$ cat src/rtl/scratch_pad_port_adapter_pkg.sv
// Shared types and helpers for the scratch_pad port adapter slice.
//   op_e       : request kind carried in the MSB of a packed request word
//   cnt_width  : width of a counter that must hold 0..depth inclusive
//   req_width  : width of a packed {write, addr, data} request word
package scratch_pad_port_adapter_pkg;

    typedef enum logic {
        OP_READ  = 1'b0,
        OP_WRITE = 1'b1
    } op_e;

    function automatic int cnt_width(input int depth);
        return $clog2(depth) + 1;
    endfunction

    function automatic int req_width(input int addr_w, input int data_w);
        return 1 + addr_w + data_w;
    endfunction

endpackage

$ cat src/rtl/scratch_pad_port_adapter_fifo.sv
// sp_port_fifo: synchronous first-word-fall-through FIFO with count output.
// Ports:
//   clk, rst      clock; asynchronous active-low reset
//   wr_en/wr_data push (ignored when full)
//   rd_en         pop (ignored when empty); rd_data shows the head word
//   empty/full    status, count = number of stored words
module sp_port_fifo
    import scratch_pad_port_adapter_pkg::*;
#(
    parameter int W     = 8,
    parameter int DEPTH = 4
) (
    input  logic                          clk,
    input  logic                          rst,
    input  logic                          wr_en,
    input  logic [W-1:0]                  wr_data,
    input  logic                          rd_en,
    output logic [W-1:0]                  rd_data,
    output logic                          empty,
    output logic                          full,
    output logic [cnt_width(DEPTH)-1:0]   count
);

    localparam int IW = $clog2(DEPTH);

    logic [W-1:0] mem [DEPTH];
    logic [IW:0]  wr_ptr;
    logic [IW:0]  rd_ptr;
    logic         do_wr;
    logic         do_rd;

    assign do_wr = wr_en && !full;
    assign do_rd = rd_en && !empty;

    // Pointers carry one extra wrap bit so full and empty can be told apart
    // when the index bits match.
    always_ff @(posedge clk or negedge rst) begin
        if (!rst) begin
            wr_ptr <= '0;
            rd_ptr <= '0;
        end else begin
            if (do_wr) wr_ptr <= wr_ptr + 1'b1;
            if (do_rd) rd_ptr <= rd_ptr + 1'b1;
        end
    end

    // Storage needs no reset; only words behind the write pointer are ever read.
    always_ff @(posedge clk) begin
        if (do_wr) mem[wr_ptr[IW-1:0]] <= wr_data;
    end

    assign empty   = (wr_ptr == rd_ptr);
    assign full    = (wr_ptr[IW] != rd_ptr[IW]) && (wr_ptr[IW-1:0] == rd_ptr[IW-1:0]);
    assign count   = wr_ptr - rd_ptr;
    assign rd_data = mem[rd_ptr[IW-1:0]];

endmodule

$ cat src/rtl/scratch_pad_port_adapter.sv
// scratch_pad_port_adapter: client-side adapter for one scratch_pad port.
// Turns an engine valid/ready request stream into registered scratch_pad
// strobes, and gathers in-order read data into a response FIFO. Reads are
// only issued while a response slot is guaranteed, so the response FIFO
// cannot overflow.
// Ports:
//   clk, rst                         clock; asynchronous active-low reset
//   req_valid/req_ready/req_write/req_addr/req_data   engine request stream
//   sp_rd_en/sp_wr_en/sp_addr/sp_d   registered scratch_pad command
//   sp_full                          scratch_pad cannot take a command now
//   sp_q/sp_valid                    scratch_pad read return
//   sp_stall                         response FIFO full (backstop)
//   resp_valid/resp_ready/resp_data  FWFT response stream to the engine
//   outstanding                      reads issued but not yet returned
//   idle                             nothing queued, in flight or buffered
//   err                              sticky: read data with no read in flight
module scratch_pad_port_adapter
    import scratch_pad_port_adapter_pkg::*;
#(
    parameter int WIDTH      = 64,
    parameter int ADDR_WIDTH = 12,
    parameter int REQ_DEPTH  = 4,
    parameter int RESP_DEPTH = 32,
    parameter int CNT_BITS   = cnt_width(RESP_DEPTH)
) (
    input  logic                  clk,
    input  logic                  rst,
    input  logic                  req_valid,
    output logic                  req_ready,
    input  logic                  req_write,
    input  logic [ADDR_WIDTH-1:0] req_addr,
    input  logic [WIDTH-1:0]      req_data,
    output logic                  sp_rd_en,
    output logic                  sp_wr_en,
    output logic [ADDR_WIDTH-1:0] sp_addr,
    output logic [WIDTH-1:0]      sp_d,
    input  logic                  sp_full,
    input  logic [WIDTH-1:0]      sp_q,
    input  logic                  sp_valid,
    output logic                  sp_stall,
    output logic                  resp_valid,
    input  logic                  resp_ready,
    output logic [WIDTH-1:0]      resp_data,
    output logic [CNT_BITS-1:0]   outstanding,
    output logic                  idle,
    output logic                  err
);

    localparam int REQ_W   = req_width(ADDR_WIDTH, WIDTH);
    localparam int REQ_CW  = cnt_width(REQ_DEPTH);
    localparam int RESP_CW = cnt_width(RESP_DEPTH);

    logic [REQ_W-1:0]      req_head;
    logic                  req_empty;
    logic                  req_full;
    logic [REQ_CW-1:0]     req_count;
    logic                  req_push;

    logic                  resp_empty;
    logic                  resp_full;
    logic [RESP_CW-1:0]    resp_count;
    logic                  resp_pop;

    op_e                   head_op;
    logic [ADDR_WIDTH-1:0] head_addr;
    logic [WIDTH-1:0]      head_data;
    logic [CNT_BITS:0]     in_use;
    logic                  has_credit;
    logic                  issue;
    logic                  issue_read;
    logic                  capture;

    // Ready is held low while reset is asserted even though the FIFO is empty.
    assign req_ready = rst && !req_full;
    assign req_push  = req_valid && req_ready;

    sp_port_fifo #(.W(REQ_W), .DEPTH(REQ_DEPTH)) u_req_fifo (
        .clk     (clk),
        .rst     (rst),
        .wr_en   (req_push),
        .wr_data ({req_write, req_addr, req_data}),
        .rd_en   (issue),
        .rd_data (req_head),
        .empty   (req_empty),
        .full    (req_full),
        .count   (req_count)
    );

    assign head_op   = op_e'(req_head[REQ_W-1]);
    assign head_addr = req_head[REQ_W-2 -: ADDR_WIDTH];
    assign head_data = req_head[WIDTH-1:0];

    // A read needs a response slot that is neither buffered nor already
    // promised to an earlier read still in flight.
    assign in_use     = {1'b0, outstanding} + (CNT_BITS+1)'(resp_count);
    assign has_credit = in_use < (CNT_BITS+1)'(RESP_DEPTH);

    // Strictly in-order issue: a credit-starved read also holds back any
    // writes queued behind it.
    always_comb begin
        issue = 1'b0;
        if (!req_empty && !sp_full) begin
            issue = (head_op == OP_WRITE) || has_credit;
        end
    end

    assign issue_read = issue && (head_op == OP_READ);

    // Registered command towards the scratch_pad; strobes are single-cycle.
    always_ff @(posedge clk or negedge rst) begin
        if (!rst) begin
            sp_rd_en <= 1'b0;
            sp_wr_en <= 1'b0;
            sp_addr  <= '0;
            sp_d     <= '0;
        end else begin
            sp_rd_en <= issue_read;
            sp_wr_en <= issue && (head_op == OP_WRITE);
            if (issue) begin
                sp_addr <= head_addr;
                sp_d    <= head_data;
            end
        end
    end

    // Return data with no read in flight is dropped and flagged instead.
    assign capture  = sp_valid && !sp_stall && (outstanding != '0);
    assign sp_stall = resp_full;
    assign resp_pop = resp_valid && resp_ready;

    sp_port_fifo #(.W(WIDTH), .DEPTH(RESP_DEPTH)) u_resp_fifo (
        .clk     (clk),
        .rst     (rst),
        .wr_en   (capture),
        .wr_data (sp_q),
        .rd_en   (resp_pop),
        .rd_data (resp_data),
        .empty   (resp_empty),
        .full    (resp_full),
        .count   (resp_count)
    );

    assign resp_valid = !resp_empty;

    // Simultaneous issue and capture cancel out.
    always_ff @(posedge clk or negedge rst) begin
        if (!rst) begin
            outstanding <= '0;
        end else begin
            case ({issue_read, capture})
                2'b10:   outstanding <= outstanding + CNT_BITS'(1);
                2'b01:   outstanding <= outstanding - CNT_BITS'(1);
                default: outstanding <= outstanding;
            endcase
        end
    end

    // Sticky protocol error, cleared only by reset.
    always_ff @(posedge clk or negedge rst) begin
        if (!rst) begin
            err <= 1'b0;
        end else if (sp_valid && (outstanding == '0)) begin
            err <= 1'b1;
        end
    end

    assign idle = (req_count == '0) && (outstanding == '0) && resp_empty;

endmodule
$ cat config.mk
export PLATFORM = ihp-sg13g2
export DESIGN_NAME = scratch_pad_port_adapter
export DESIGN_NICKNAME = d
export VERILOG_FILES = /design/src/rtl/scratch_pad_port_adapter_pkg.sv /design/src/rtl/scratch_pad_port_adapter_fifo.sv /design/src/rtl/scratch_pad_port_adapter.sv
export SDC_FILE = /design/constraint.sdc
export NUM_CORES = 2
export LEC_CHECK = 0
export BUFFER_PORTS_ARGS = -buffer_cell sg13g2_buf_2
export CAP_MARGIN = 20
export CELL_PAD_IN_SITES_DETAIL_PLACEMENT = 1
export CELL_PAD_IN_SITES_GLOBAL_PLACEMENT = 2
export CORE_MARGIN = 20
export CORE_UTILIZATION = 50
export CTS_BUF_LIST = sg13g2_buf_4
export DETAILED_ROUTE_END_ITERATION = 8
export HOLD_SLACK_MARGIN = 0.06
export PLACE_DENSITY_LB_ADDON = 0.25
export SLEW_MARGIN = 20
export SYNTH_ARGS = -nofsm -noshare
export SYNTH_HDL_FRONTEND = slang
export SYNTH_HIERARCHICAL = 1
export SYNTH_SLANG_ARGS = --single-unit
$ cat constraint.sdc
create_clock -name clk -period 2.73 [get_ports clk]
set_input_delay 0.4095 -clock clk [delete_from_list [all_inputs] [get_ports clk]]
set_output_delay 0.4095 -clock clk [all_outputs]
set_load 0.01 [all_outputs]
$ cat ihp-sg13g2_excerpts/config.mk
# Excerpt of ihp-sg13g2/config.mk
# The design's config.mk overrides what is set with ?=.
export DONT_USE_CELLS += \
sg13g2_lgcp_1 \
sg13g2_sighold \
sg13g2_slgcp_1 \
sg13g2_dfrbp_2
export IO_PLACER_V ?= Metal2
export IO_PLACER_H ?= Metal3
export CORE_MARGIN ?= 17.5
export PLACE_DENSITY ?= 0.65
export MIN_ROUTING_LAYER    ?= Metal2
export MAX_ROUTING_LAYER    ?= Metal5
$ cat ihp-sg13g2_excerpts/tech.lef
# Excerpt of ihp-sg13g2/lef/sg13g2_tech.lef
LAYER Metal1
  TYPE ROUTING ;
  DIRECTION HORIZONTAL ;
  PITCH 0.42 ;
  WIDTH 0.16 ;
END Metal1
LAYER Metal2
  TYPE ROUTING ;
  DIRECTION VERTICAL ;
  PITCH 0.48 ;
  WIDTH 0.20 ;
END Metal2
LAYER Metal3
  TYPE ROUTING ;
  DIRECTION HORIZONTAL ;
  PITCH 0.42 ;
  WIDTH 0.20 ;
END Metal3
LAYER Metal4
  TYPE ROUTING ;
  DIRECTION VERTICAL ;
  PITCH 0.48 ;
  WIDTH 0.20 ;
END Metal4
LAYER Metal5
  TYPE ROUTING ;
  DIRECTION HORIZONTAL ;
  PITCH 0.42 ;
  WIDTH 0.20 ;
END Metal5
# Excerpt of ihp-sg13g2/lef/sg13g2_stdcell.lef
SITE CoreSite
  CLASS CORE ;
  SIZE 0.48 BY 3.78 ;
END CoreSite
$ cat ihp-sg13g2_excerpts/setRC.tcl
# Excerpt of ihp-sg13g2/setRC.tcl
# Resistance in kohm and capacitance in pF, per um of wire. Final timing uses extracted values instead.
set_layer_rc -layer Metal2 -resistance 2.53519E-03 -capacitance 1.69121E-04
set_layer_rc -layer Metal3 -resistance 1.54329E-03 -capacitance 1.82832E-04
set_layer_rc -layer Metal4 -resistance 6.31424E-04 -capacitance 1.66454E-04
set_layer_rc -layer Metal5 -resistance 6.84051E-04 -capacitance 8.57431E-05
set_wire_rc -signal -resistance 2.07259E-03 -capacitance 1.73072E-04
set_wire_rc -clock -resistance 2.48603E-03 -capacitance 1.44812E-04
$ cat ihp-sg13g2_excerpts/cells.lib
/* Parts of the Liberty data used for synthesis and timing (excerpt, values as in the source). It
   holds, for a selection of cell families, the type with the most total area after synthesis. Some
   cells of the worst setup path after synthesis are included. Some of that path's arcs have their
   delay table, in full. Other cells, attributes and tables are omitted. */
/* ihp-sg13g2/lib/sg13g2_stdcell_typ_1p20V_25C.lib */
library (sg13g2_stdcell_typ_1p20V_25C) {
  delay_model : table_lookup;
  capacitive_load_unit (1,pf);
  leakage_power_unit : "1pW";
  time_unit : "1ns";
  voltage_unit : "1V";
  nom_temperature : 25;
  nom_voltage : 1.2;
  operating_conditions (sg13g2_stdcell_typ_1p20V_25C) {
    process : 1;
    temperature : 25;
    voltage : 1.2;
  }
  lu_table_template (TIMING_DELAY_7x7ds1) {
    variable_1 : input_net_transition;
    variable_2 : total_output_net_capacitance;
  }
  cell (sg13g2_a22oi_1) {
    area : 10.8486;
    cell_leakage_power : 138.865;
    pin (Y) {
      direction : "output";
      function : "!((A1*A2)+(B1*B2))";
    }
    pin (A1) {
      direction : "input";
      capacitance : 0.00310361;
    }
    pin (A2) {
      direction : "input";
      capacitance : 0.00309569;
    }
    pin (B1) {
      direction : "input";
      capacitance : 0.00303787;
    }
    pin (B2) {
      direction : "input";
      capacitance : 0.00301539;
    }
  }
  cell (sg13g2_buf_8) {
    area : 23.5872;
    cell_leakage_power : 692.69;
    pin (X) {
      direction : "output";
      function : "A";
      timing () {
        related_pin : "A";
        timing_sense : positive_unate;
        timing_type : combinational;
        cell_rise (TIMING_DELAY_7x7ds1) {
          index_1 ("0.0186, 0.0966, 0.174, 0.3294, 0.6408, 1.263, 2.5074");
          index_2 ("0.001, 0.1872, 0.312, 0.5184, 0.864, 1.44, 2.4");
          values ( \
            "0.0558704, 0.128711, 0.172578, 0.244419, 0.365035, 0.565099, 0.898737", \
            "0.0936785, 0.167695, 0.211413, 0.283443, 0.403843, 0.604508, 0.938082", \
            "0.118276, 0.194256, 0.23788, 0.309986, 0.430223, 0.630608, 0.964049", \
            "0.153844, 0.234287, 0.277558, 0.348997, 0.468887, 0.668695, 1.00243", \
            "0.202884, 0.292883, 0.335451, 0.406911, 0.526009, 0.725633, 1.05896", \
            "0.269509, 0.377137, 0.419155, 0.489546, 0.608051, 0.806617, 1.13888", \
            "0.359444, 0.487487, 0.536873, 0.606497, 0.725066, 0.923544, 1.25452" \
          );
        }
      }
    }
    pin (A) {
      direction : "input";
      capacitance : 0.00856578;
    }
  }
  cell (sg13g2_dfrbpq_1) {
    area : 48.9888;
    cell_leakage_power : 510.516;
    pin (Q) {
      direction : "output";
      function : "IQ";
      timing () {
        related_pin : "CLK";
        timing_sense : non_unate;
        timing_type : rising_edge;
        cell_fall (TIMING_DELAY_7x7ds1) {
          index_1 ("0.0186, 0.0966, 0.174, 0.3294, 0.6408, 1.263, 2.5074");
          index_2 ("0.001, 0.0234, 0.039, 0.0648, 0.108, 0.18, 0.3");
          values ( \
            "0.154285, 0.209118, 0.243731, 0.300859, 0.396453, 0.555453, 0.820278", \
            "0.191894, 0.246853, 0.281603, 0.338701, 0.434144, 0.593605, 0.857955", \
            "0.217177, 0.272107, 0.306819, 0.363899, 0.459339, 0.618299, 0.883161", \
            "0.253708, 0.308658, 0.343414, 0.400468, 0.495945, 0.654813, 0.919667", \
            "0.304544, 0.359502, 0.394272, 0.451322, 0.546755, 0.705678, 0.97054", \
            "0.373717, 0.428682, 0.463415, 0.520528, 0.615938, 0.774976, 1.03977", \
            "0.460282, 0.51517, 0.549932, 0.607023, 0.702482, 0.861511, 1.12629" \
          );
        }
      }
    }
    pin (CLK) {
      direction : "input";
      capacitance : 0.00276968;
    }
    pin (D) {
      direction : "input";
      capacitance : 0.00141962;
    }
    pin (RESET_B) {
      direction : "input";
      capacitance : 0.00508666;
    }
    ff (IQ,IQN) {
      clear : "RESET_B'";
      clocked_on : "CLK";
      next_state : "D";
    }
  }
  cell (sg13g2_mux2_1) {
    area : 18.144;
    cell_leakage_power : 246.339;
    pin (X) {
      direction : "output";
      function : "(!S*A0)+(S*A1)";
    }
    pin (A0) {
      direction : "input";
      capacitance : 0.00278055;
    }
    pin (A1) {
      direction : "input";
      capacitance : 0.00288461;
    }
    pin (S) {
      direction : "input";
      capacitance : 0.00505031;
    }
  }
  cell (sg13g2_nand4_1) {
    area : 10.8864;
    pin (Y) {
      direction : "output";
      function : "!(A*B*C*D)";
      timing () {
        related_pin : "C";
        timing_sense : negative_unate;
        timing_type : combinational;
        cell_rise (TIMING_DELAY_7x7ds1) {
          index_1 ("0.0186, 0.0966, 0.174, 0.3294, 0.6408, 1.263, 2.5074");
          index_2 ("0.001, 0.0234, 0.039, 0.0648, 0.108, 0.18, 0.3");
          values ( \
            "0.0334166, 0.0978735, 0.141451, 0.213195, 0.33303, 0.532658, 0.864787", \
            "0.06469, 0.141592, 0.186053, 0.257934, 0.377684, 0.577769, 0.909488", \
            "0.0828102, 0.177369, 0.226036, 0.300052, 0.420269, 0.619504, 0.951674", \
            "0.107008, 0.234149, 0.294039, 0.379005, 0.506083, 0.707777, 1.04007", \
            "0.137936, 0.317324, 0.397594, 0.507443, 0.659153, 0.87899, 1.21906", \
            "0.172154, 0.42507, 0.538469, 0.687246, 0.890213, 1.16166, 1.54586", \
            "0.203411, 0.556403, 0.721072, 0.936954, 1.21613, 1.58419, 2.07381" \
          );
        }
      }
    }
    pin (A) {
      direction : "input";
      capacitance : 0.00287103;
    }
    pin (B) {
      direction : "input";
      capacitance : 0.00301034;
    }
    pin (C) {
      direction : "input";
      capacitance : 0.00302907;
    }
    pin (D) {
      direction : "input";
      capacitance : 0.00299934;
    }
  }
}
# Word-level counts from Yosys, hierarchy flattened

Memories as Yosys holds them, arrays and structs flattened.
Cells that the tools add are included.
W data, S select, Z words.

Register bits after elaboration: 103
Bits in writable memories: 2356
Output and inout bits: 153
Memories kept: 2

Memories:

| name            | words | bits a word | rd ports | clocked after Yosys merged registers in | wr ports | RTL line                            | RTL |
|---|---|---|---|---|---|---|---|
| u_resp_fifo.mem | 32    | 64          | 1        | 0                                       | 1        | scratch_pad_port_adapter_fifo.sv:26 | `logic [W-1:0] mem [DEPTH];` |
| u_req_fifo.mem  | 4     | 77          | 1        | 0                                       | 1        | scratch_pad_port_adapter_fifo.sv:26 |  |

Add/sub/neg operators: 9
$lt $le $gt $ge: 1
Equality and inequality tests: 8
Muxes and demuxes: 6
Bitwise logic cells: 1
Reductions and logical operators: 27

Operators with widths:

| kind                  | number |
|---|---|
| $add A6 B1 Y6 const B | 3 |
| $logic_and A1 B1 Y1   | 17 |
| $pmux W6 S2           | 1 |
| $add A6 B6 Y7         | 1 |
| $lt A7 B6 Y1 const B  | 1 |
| $add A3 B1 Y3 const B | 2 |
| $eq A6 B6 Y1          | 1 |
| $logic_not A6 Y1      | 1 |
| $reduce_bool A6 Y1    | 1 |
| $sub A6 B1 Y6 const B | 1 |
| $sub A6 B6 Y6         | 1 |
| $eq A5 B5 Y1          | 1 |
| $logic_not A1 Y1      | 5 |
| $mux W1               | 5 |
| $eq A3 B3 Y1          | 1 |
| $logic_not A3 Y1      | 1 |
| $sub A3 B3 Y3         | 1 |
| $eq A2 B1 Y1 const B  | 1 |
| $eq A2 B2 Y1          | 1 |
| $eq A2 B2 Y1 const B  | 1 |
| $ne A1 B1 Y1          | 2 |
| $reduce_bool A2 Y1    | 1 |
| $logic_or A1 B1 Y1    | 1 |
| $not A1 Y1            | 1 |

# Longest topological paths before layout

Depth after elaboration: 8
Mapped depth: 17
Gate-level depth less buffers: 13

# Modules after synthesis

Netlist, hierarchy kept.

By module, submodules not included:

| module                     | times used | cells an instance | area each (um^2) |
|---|---|---|---|
| sp_port_fifo (u_resp_fifo) | 1          | 5734              | 174575.8 |
| sp_port_fifo (u_req_fifo)  | 1          | 794               | 25619.3 |
| scratch_pad_port_adapter   | 1          | 260               | 6533.6 |

# Worst setup path before layout

No wires, ideal clock.

Path kind: register -> register
From: register u_resp_fifo.wr_ptr[1]
To: memory u_resp_fifo/mem[3][13] in the netlist's numbering
Setup time: 0.122 ns
Data arrival time: 1.875 ns
Data required time: 2.608 ns
Slack: 0.733 ns
Cell stages (with the launch flop): 18
Path buffers: 7
Period minus slack after synthesis: 1.997 ns
Path through: dfrbpq_1 buf_16 xnor2_1 nand4_1 nor3_2 buf_8 nand2b_1 a21o_1 buf_2 inv_1 nand3_1 nor2_2 buf_16 and2_2 buf_8 buf_16 buf_16 mux2_1

Longest elaborated chain between the ends: 8

Ends and longest elaborated chain:

| what                              | RTL line                            | RTL |
|---|---|---|
| start: declaration                | scratch_pad_port_adapter_fifo.sv:27 | `logic [IW:0] wr_ptr;` |
| start signal: assignment          | scratch_pad_port_adapter_fifo.sv:42 | `if (do_wr) wr_ptr <= wr_ptr + 1'b1;` |
| $eq A5 B5 Y1                      | scratch_pad_port_adapter_fifo.sv:53 | `assign full = (wr_ptr[IW] != rd_ptr[IW]) && (wr_ptr[IW-1:0] == rd_ptr[IW-1:0]);` |
| $logic_and A1 B1 Y1               | scratch_pad_port_adapter_fifo.sv:53 |  |
| net sp_stall                      | scratch_pad_port_adapter.sv:40      | `output logic sp_stall,` |
| $logic_not A1 Y1                  | scratch_pad_port_adapter.sv:127     | `assign capture = sp_valid && !sp_stall && (outstanding != '0);` |
| $logic_and A1 B1 Y1 (2 in series) | scratch_pad_port_adapter.sv:127     |  |
| net capture                       | scratch_pad_port_adapter.sv:71      | `logic capture;` |
| $logic_and A1 B1 Y1               | scratch_pad_port_adapter_fifo.sv:32 | `assign do_wr = wr_en && !full;` |
| $mux W1                           | scratch_pad_port_adapter_fifo.sv:49 | `if (do_wr) mem[wr_ptr[IW-1:0]] <= wr_data;` |
| $mux W1 (not written as such)     | scratch_pad_port_adapter_fifo.sv:49 |  |
| end: declaration                  | scratch_pad_port_adapter_fifo.sv:26 |  |

The timed path passes the listed nets, and every way through them passes these cells.

# Worst setup path after layout

From: register u_resp_fifo.rd_ptr[0]
To: output port resp_data[12]

Longest elaborated chain between the ends: 1

Ends and longest elaborated chain:

| what                     | RTL line                            | RTL |
|---|---|---|
| start: declaration       | scratch_pad_port_adapter_fifo.sv:28 | `logic [IW:0] rd_ptr;` |
| start signal: assignment | scratch_pad_port_adapter_fifo.sv:43 | `if (do_rd) rd_ptr <= rd_ptr + 1'b1;` |
| $mem_v2 Z32 W64          | n/a                                 |  |
| end: declaration         | scratch_pad_port_adapter.sv:43      | `output logic [WIDTH-1:0] resp_data,` |

Every way passes these cells.

# Use of the excerpt's cells after synthesis

Instances and area:

| cell                          | number | total area (um^2) |
|---|---|---|
| dfrbpq_1                      | 2459   | 120463.5 |
| mux2_1                        | 2493   | 45233.0 |
| buf_8                         | 209    | 4929.7 |
| a22oi_1                       | 57     | 618.4 |
| nand4_1                       | 8      | 87.1 |
| types not in the excerpt (33) | 1562   | 35397.1 |
| all cells                     | 6788   | 206728.8 |

# Worst setup path after synthesis, arc by arc

No wires, ideal clock.

Path kind: register -> register
Clock arrival at the launching flip-flop: 0.0000 ns

Arcs:

| cell     | timing arc | edges      | slew at the input (ns) | load capacitance (pF) | arc delay (ns) |
|---|---|---|---|---|---|
| dfrbpq_1 | CLK->Q     | rise->fall | 0.0000                 | 0.0168                | 0.1839 |
| buf_16   | A->X       | fall->fall | 0.0597                 | 0.0277                | 0.0874 |
| xnor2_1  | A->Y       | fall->fall | 0.0226                 | 0.0080                | 0.1031 |
| nand4_1  | C->Y       | fall->rise | 0.0673                 | 0.0115                | 0.0868 |
| nor3_2   | C->Y       | rise->fall | 0.0764                 | 0.0084                | 0.0494 |
| buf_8    | A->X       | fall->fall | 0.0382                 | 0.0430                | 0.0872 |
| nand2b_1 | A_N->Y     | fall->fall | 0.0321                 | 0.0141                | 0.1246 |
| a21o_1   | B1->X      | fall->fall | 0.0938                 | 0.0026                | 0.1259 |
| buf_2    | A->X       | fall->fall | 0.0273                 | 0.0196                | 0.0902 |
| inv_1    | A->Y       | fall->rise | 0.0429                 | 0.0252                | 0.1032 |
| nand3_1  | C->Y       | rise->fall | 0.1108                 | 0.0085                | 0.1337 |
| nor2_2   | B->Y       | fall->rise | 0.0984                 | 0.0173                | 0.1117 |
| buf_16   | A->X       | rise->rise | 0.0984                 | 0.0447                | 0.1030 |
| and2_2   | B->X       | rise->rise | 0.0286                 | 0.0087                | 0.1038 |
| buf_8    | A->X       | rise->rise | 0.0467                 | 0.0260                | 0.0794 |
| buf_16   | A->X       | rise->rise | 0.0277                 | 0.1071                | 0.0814 |
| buf_16   | A->X       | rise->rise | 0.0406                 | 0.0510                | 0.0765 |
| mux2_1   | S->X       | rise->fall | 0.0275                 | 0.0014                | 0.1437 |

Data arrival time: 1.8749 ns
Data required time: 2.6078 ns
Slack: 0.7328 ns

==> out/metrics.cfg <==
[run_status]
status=finished with violations
violations=fanout limit

[sta]
drv_fanout=1
fin_skew_ns=0.0367
slew_viol_final=0
worst_pin_slew_ns=0.520
hold_violations=0
slew_headroom=0.793
timing.hold.ws_ns=0.262
finalSetupViolations=0
finalCritPeriodShare=0.983
period_needed_ns=2.68
rsz0062_at_grt=yes
fmax_ghz=0.373

[critical_path]
slowest_stage=dfrbpq_2
start_kind=register
arrival_ns=2.27
worstPathCellList=buf_16 > buf_1 > buf_8 > buf_8 > buf_8 > buf_8 > buf_16 > mux4_1 > mux4_1 > nand2_1 > nand2_2 > buf_4
crit_required_ns=2.32
critPathMostFrequentCell=buf_8
cp_max_fo=8
max_stage_delay_ns=0.25
critical_path_class=reg2out
cp-end-kind=output pin

[clocking]
numCtsBuffers=522
clockBufferDepth=4
htree_num_levels=6
cts_root_buf=buf_4
clkSlewWorstSetupHoldPaths_ns=0.05
cts_tree=built
worstSkewPairLatency_ns=0.79
cts_sinks=2459

[route]
wl_metal3_um=190000
via_per_inst=6.01
route.metal4.wl_um=6430
route.layer.metal2.wl_um=247000
wl_um=444000
drt_iter0_drc=2859
dr.pass1.iters=5
drc=0
num_vias=65800
wl_per_cell_um=40.5
ant_nets=0

[power_and_ir_drop]
intPower_mw=107
peakVddDrop_v=0.0227
powerDensity_nw_per_um2=560
seqPwrFrac=0.551
combinationalPowerShare=0.328
pwr-share-clk=0.121
power_leakage_nw=11200
swShare=0.226
p_sw_mw=31.2

[global_routing]
gr-total-overflow=0
antenna_found_initial=7
grt_pass1_wl_um=631000
grt_usage=0.118
grt_pass1_vias=72800
grt_max_degree=17

[hold_path]
hp-class=in2reg

[flow_run]
cap_violations=0

[place]
portBuffers=299
detailed_place_hpwl_um=325000
place.gp.congestion=0.470

[final_layout]
nets=10800
drive_above_1_share=0.155
syn_to_final_growth_pct=19.2
n_fill_cell=22200
multi_input_area_sq_um=75400
utilization=0.600
ff_latch_area_sq_um=120000

[die]
pin_count=300
start_util=0.504
die_h_um=683
dieArea_sq_um=467000
core-area_sq_um=411000
fp.dieW_um=683
fp-row-count=169
tap_cells=0

[logic_synthesis]
netlist_area_sq_um=207000
postSynthCellCount=6788
syn-mean-instance-area_sq_um=30.5
ys_seq_elements=2459
synth_cell_types=38
synth-seq-area-share=0.583
yosysWarnings=5

worst max-delay path, delay by kind of cell (launching register included):
family,cells,cell delay (ns)
buffers and inverters,8,0.68
multiplexers,2,0.45
flip-flops,1,0.25
AND/OR/NAND/NOR,2,0.12
placed cells by master (no fill, tap or decap), types with 18 or more instances in the layout:
cell,n
xnor2_1,25
buf_1,594
mux2_1,2483
inv_2,62
nand2_2,55
buf_2,475
nor2_1,18
mux4_1,659
tiehi,2356
dfrbpq_1,2455
buf_8,208
dlygate4sd3_1,238
inv_1,200
a22oi_1,57
mux2_2,84
nand2_1,34
o21ai_1,21
buf_4,675
buf_16,100
Yosys cell counts (all sizes together):
master	n	area [sq um]
a21o	5	63.5
a21oi	19	183
a221oi	4	58.1
a22oi	57	618
and2	12	114
and3	4	50.8
buf	738	10900
dfrbpq	2459	120000
inv	22	122
mux2	2567	46700
mux4	659	25100
nand2	89	744
nand2b	17	154
nand3	8	72.6
nand3b	4	50.8
nand4	8	87.1
nor2	21	160
nor2b	12	109
nor3	13	147
nor4	10	131
o21ai	21	191
or2	2	18.1
or3	2	25.4
tiehi	2	14.5
xnor2	25	363
xor2	8	116
routing by layer:
metal   track usage  vias to the layer above  share of wire
Metal3        0.187                      646           0.43
Metal2        0.291                    31500           0.56
Metal4      0.00155                        8          0.014
Metal5            0                        -        0.00015
Metal1            -                    33600              -
cell type report:
type / count / share of cell area
tie cells: 2356 / 0.0694
multi-input cells: 3567 / 0.306
clock buffers: 529 / 0.0312
flip-flops and latches: 2459 / 0.489
diodes: 2 / 0.0000442
clock inverters: 247 / 0.00605
repair buffers: 1761 / 0.0977
inverters: 22 / 0.000508
worst paths after layout:
check / start / endpoint / slack (ns) / depth (start not counted)
setup / recovery: u_resp_fifo/rd_ptr[0] / resp_data[12] / 0.05 / 12
hold / removal: sp_q[55] / u_resp_fifo/mem[23][55] / 0.26 / 3
setup reg to reg: u_resp_fifo/rd_ptr[2] / u_resp_fifo/mem[15][53] / 0.05 / 15
hold reg to reg: u_req_fifo/wr_ptr[2] / u_req_fifo/wr_ptr[2] / 0.29 / 1
max in group asynchronous: rst / sp_d[18] / 0.88 / 7
min in group asynchronous: rst / sp_d[46] / 0.64 / 3
state kept, by name (all words and copies together), names as in the netlist, 3 cells and up:
register            cells
sp_addr                12
outstanding             6
u_resp_fifo/rd_ptr      6
u_req_fifo/wr_ptr       3
u_req_fifo/mem        308
u_req_fifo/rd_ptr       3
u_resp_fifo/wr_ptr      6
u_resp_fifo/mem      2048
sp_d                   64
power groups by stage:
stage / Combinational (mW) / Sequential [mW] / Clock [mW]
after floorplan: 31.0 / 74.3 / 0
after global placement: 38.9 / 76.1 / 0
after detailed placement: 39.6 / 76.8 / 0
after CTS: 43.6 / 76.1 / 16.6
after global routing: 47.9 / 77.2 / 18.1
final: 45.2 / 76.0 / 16.6
through the flow:
step,setup WS (ns),instances,area [sq um],TNS (ns),power (mW)
CTS,-0.110,10700,242000,-2.22,136
detailed placement,-0.00514,9764,225000,-0.00514,116
global placement,0.0258,9764,225000,0,115
finish,0.0476,10900,246000,0,138
floorplan,0.733,9142,224000,0,105
global route,-0.277,10900,246000,-30.00,143
cell families after synthesis:
| kind of cell | count (synthesis) | share of synthesized area |
|---|---|---|
| multiplexers | 3226 | 0.347 |
| flip-flops | 2459 | 0.583 |
| buffers and inverters | 760 | 0.0531 |
| AND/OR/NAND/NOR | 202 | 0.00901 |
| AO/OA/AOI/OAI | 106 | 0.00539 |
| XOR/XNOR | 33 | 0.00232 |
| other | 2 | 0.0000702 |
timing repair:
action | 4_1_cts | 5_1_grt
hold endpoints to repair | 1595 | 301
hold buffers | 148 | 90
endpoints found under the setup margin | 66 | 723
resized for setup | 695 | 168
pin swaps | 39 | 47
setup buffers | 48 | 122
Power figures use the tool's default switching activity.
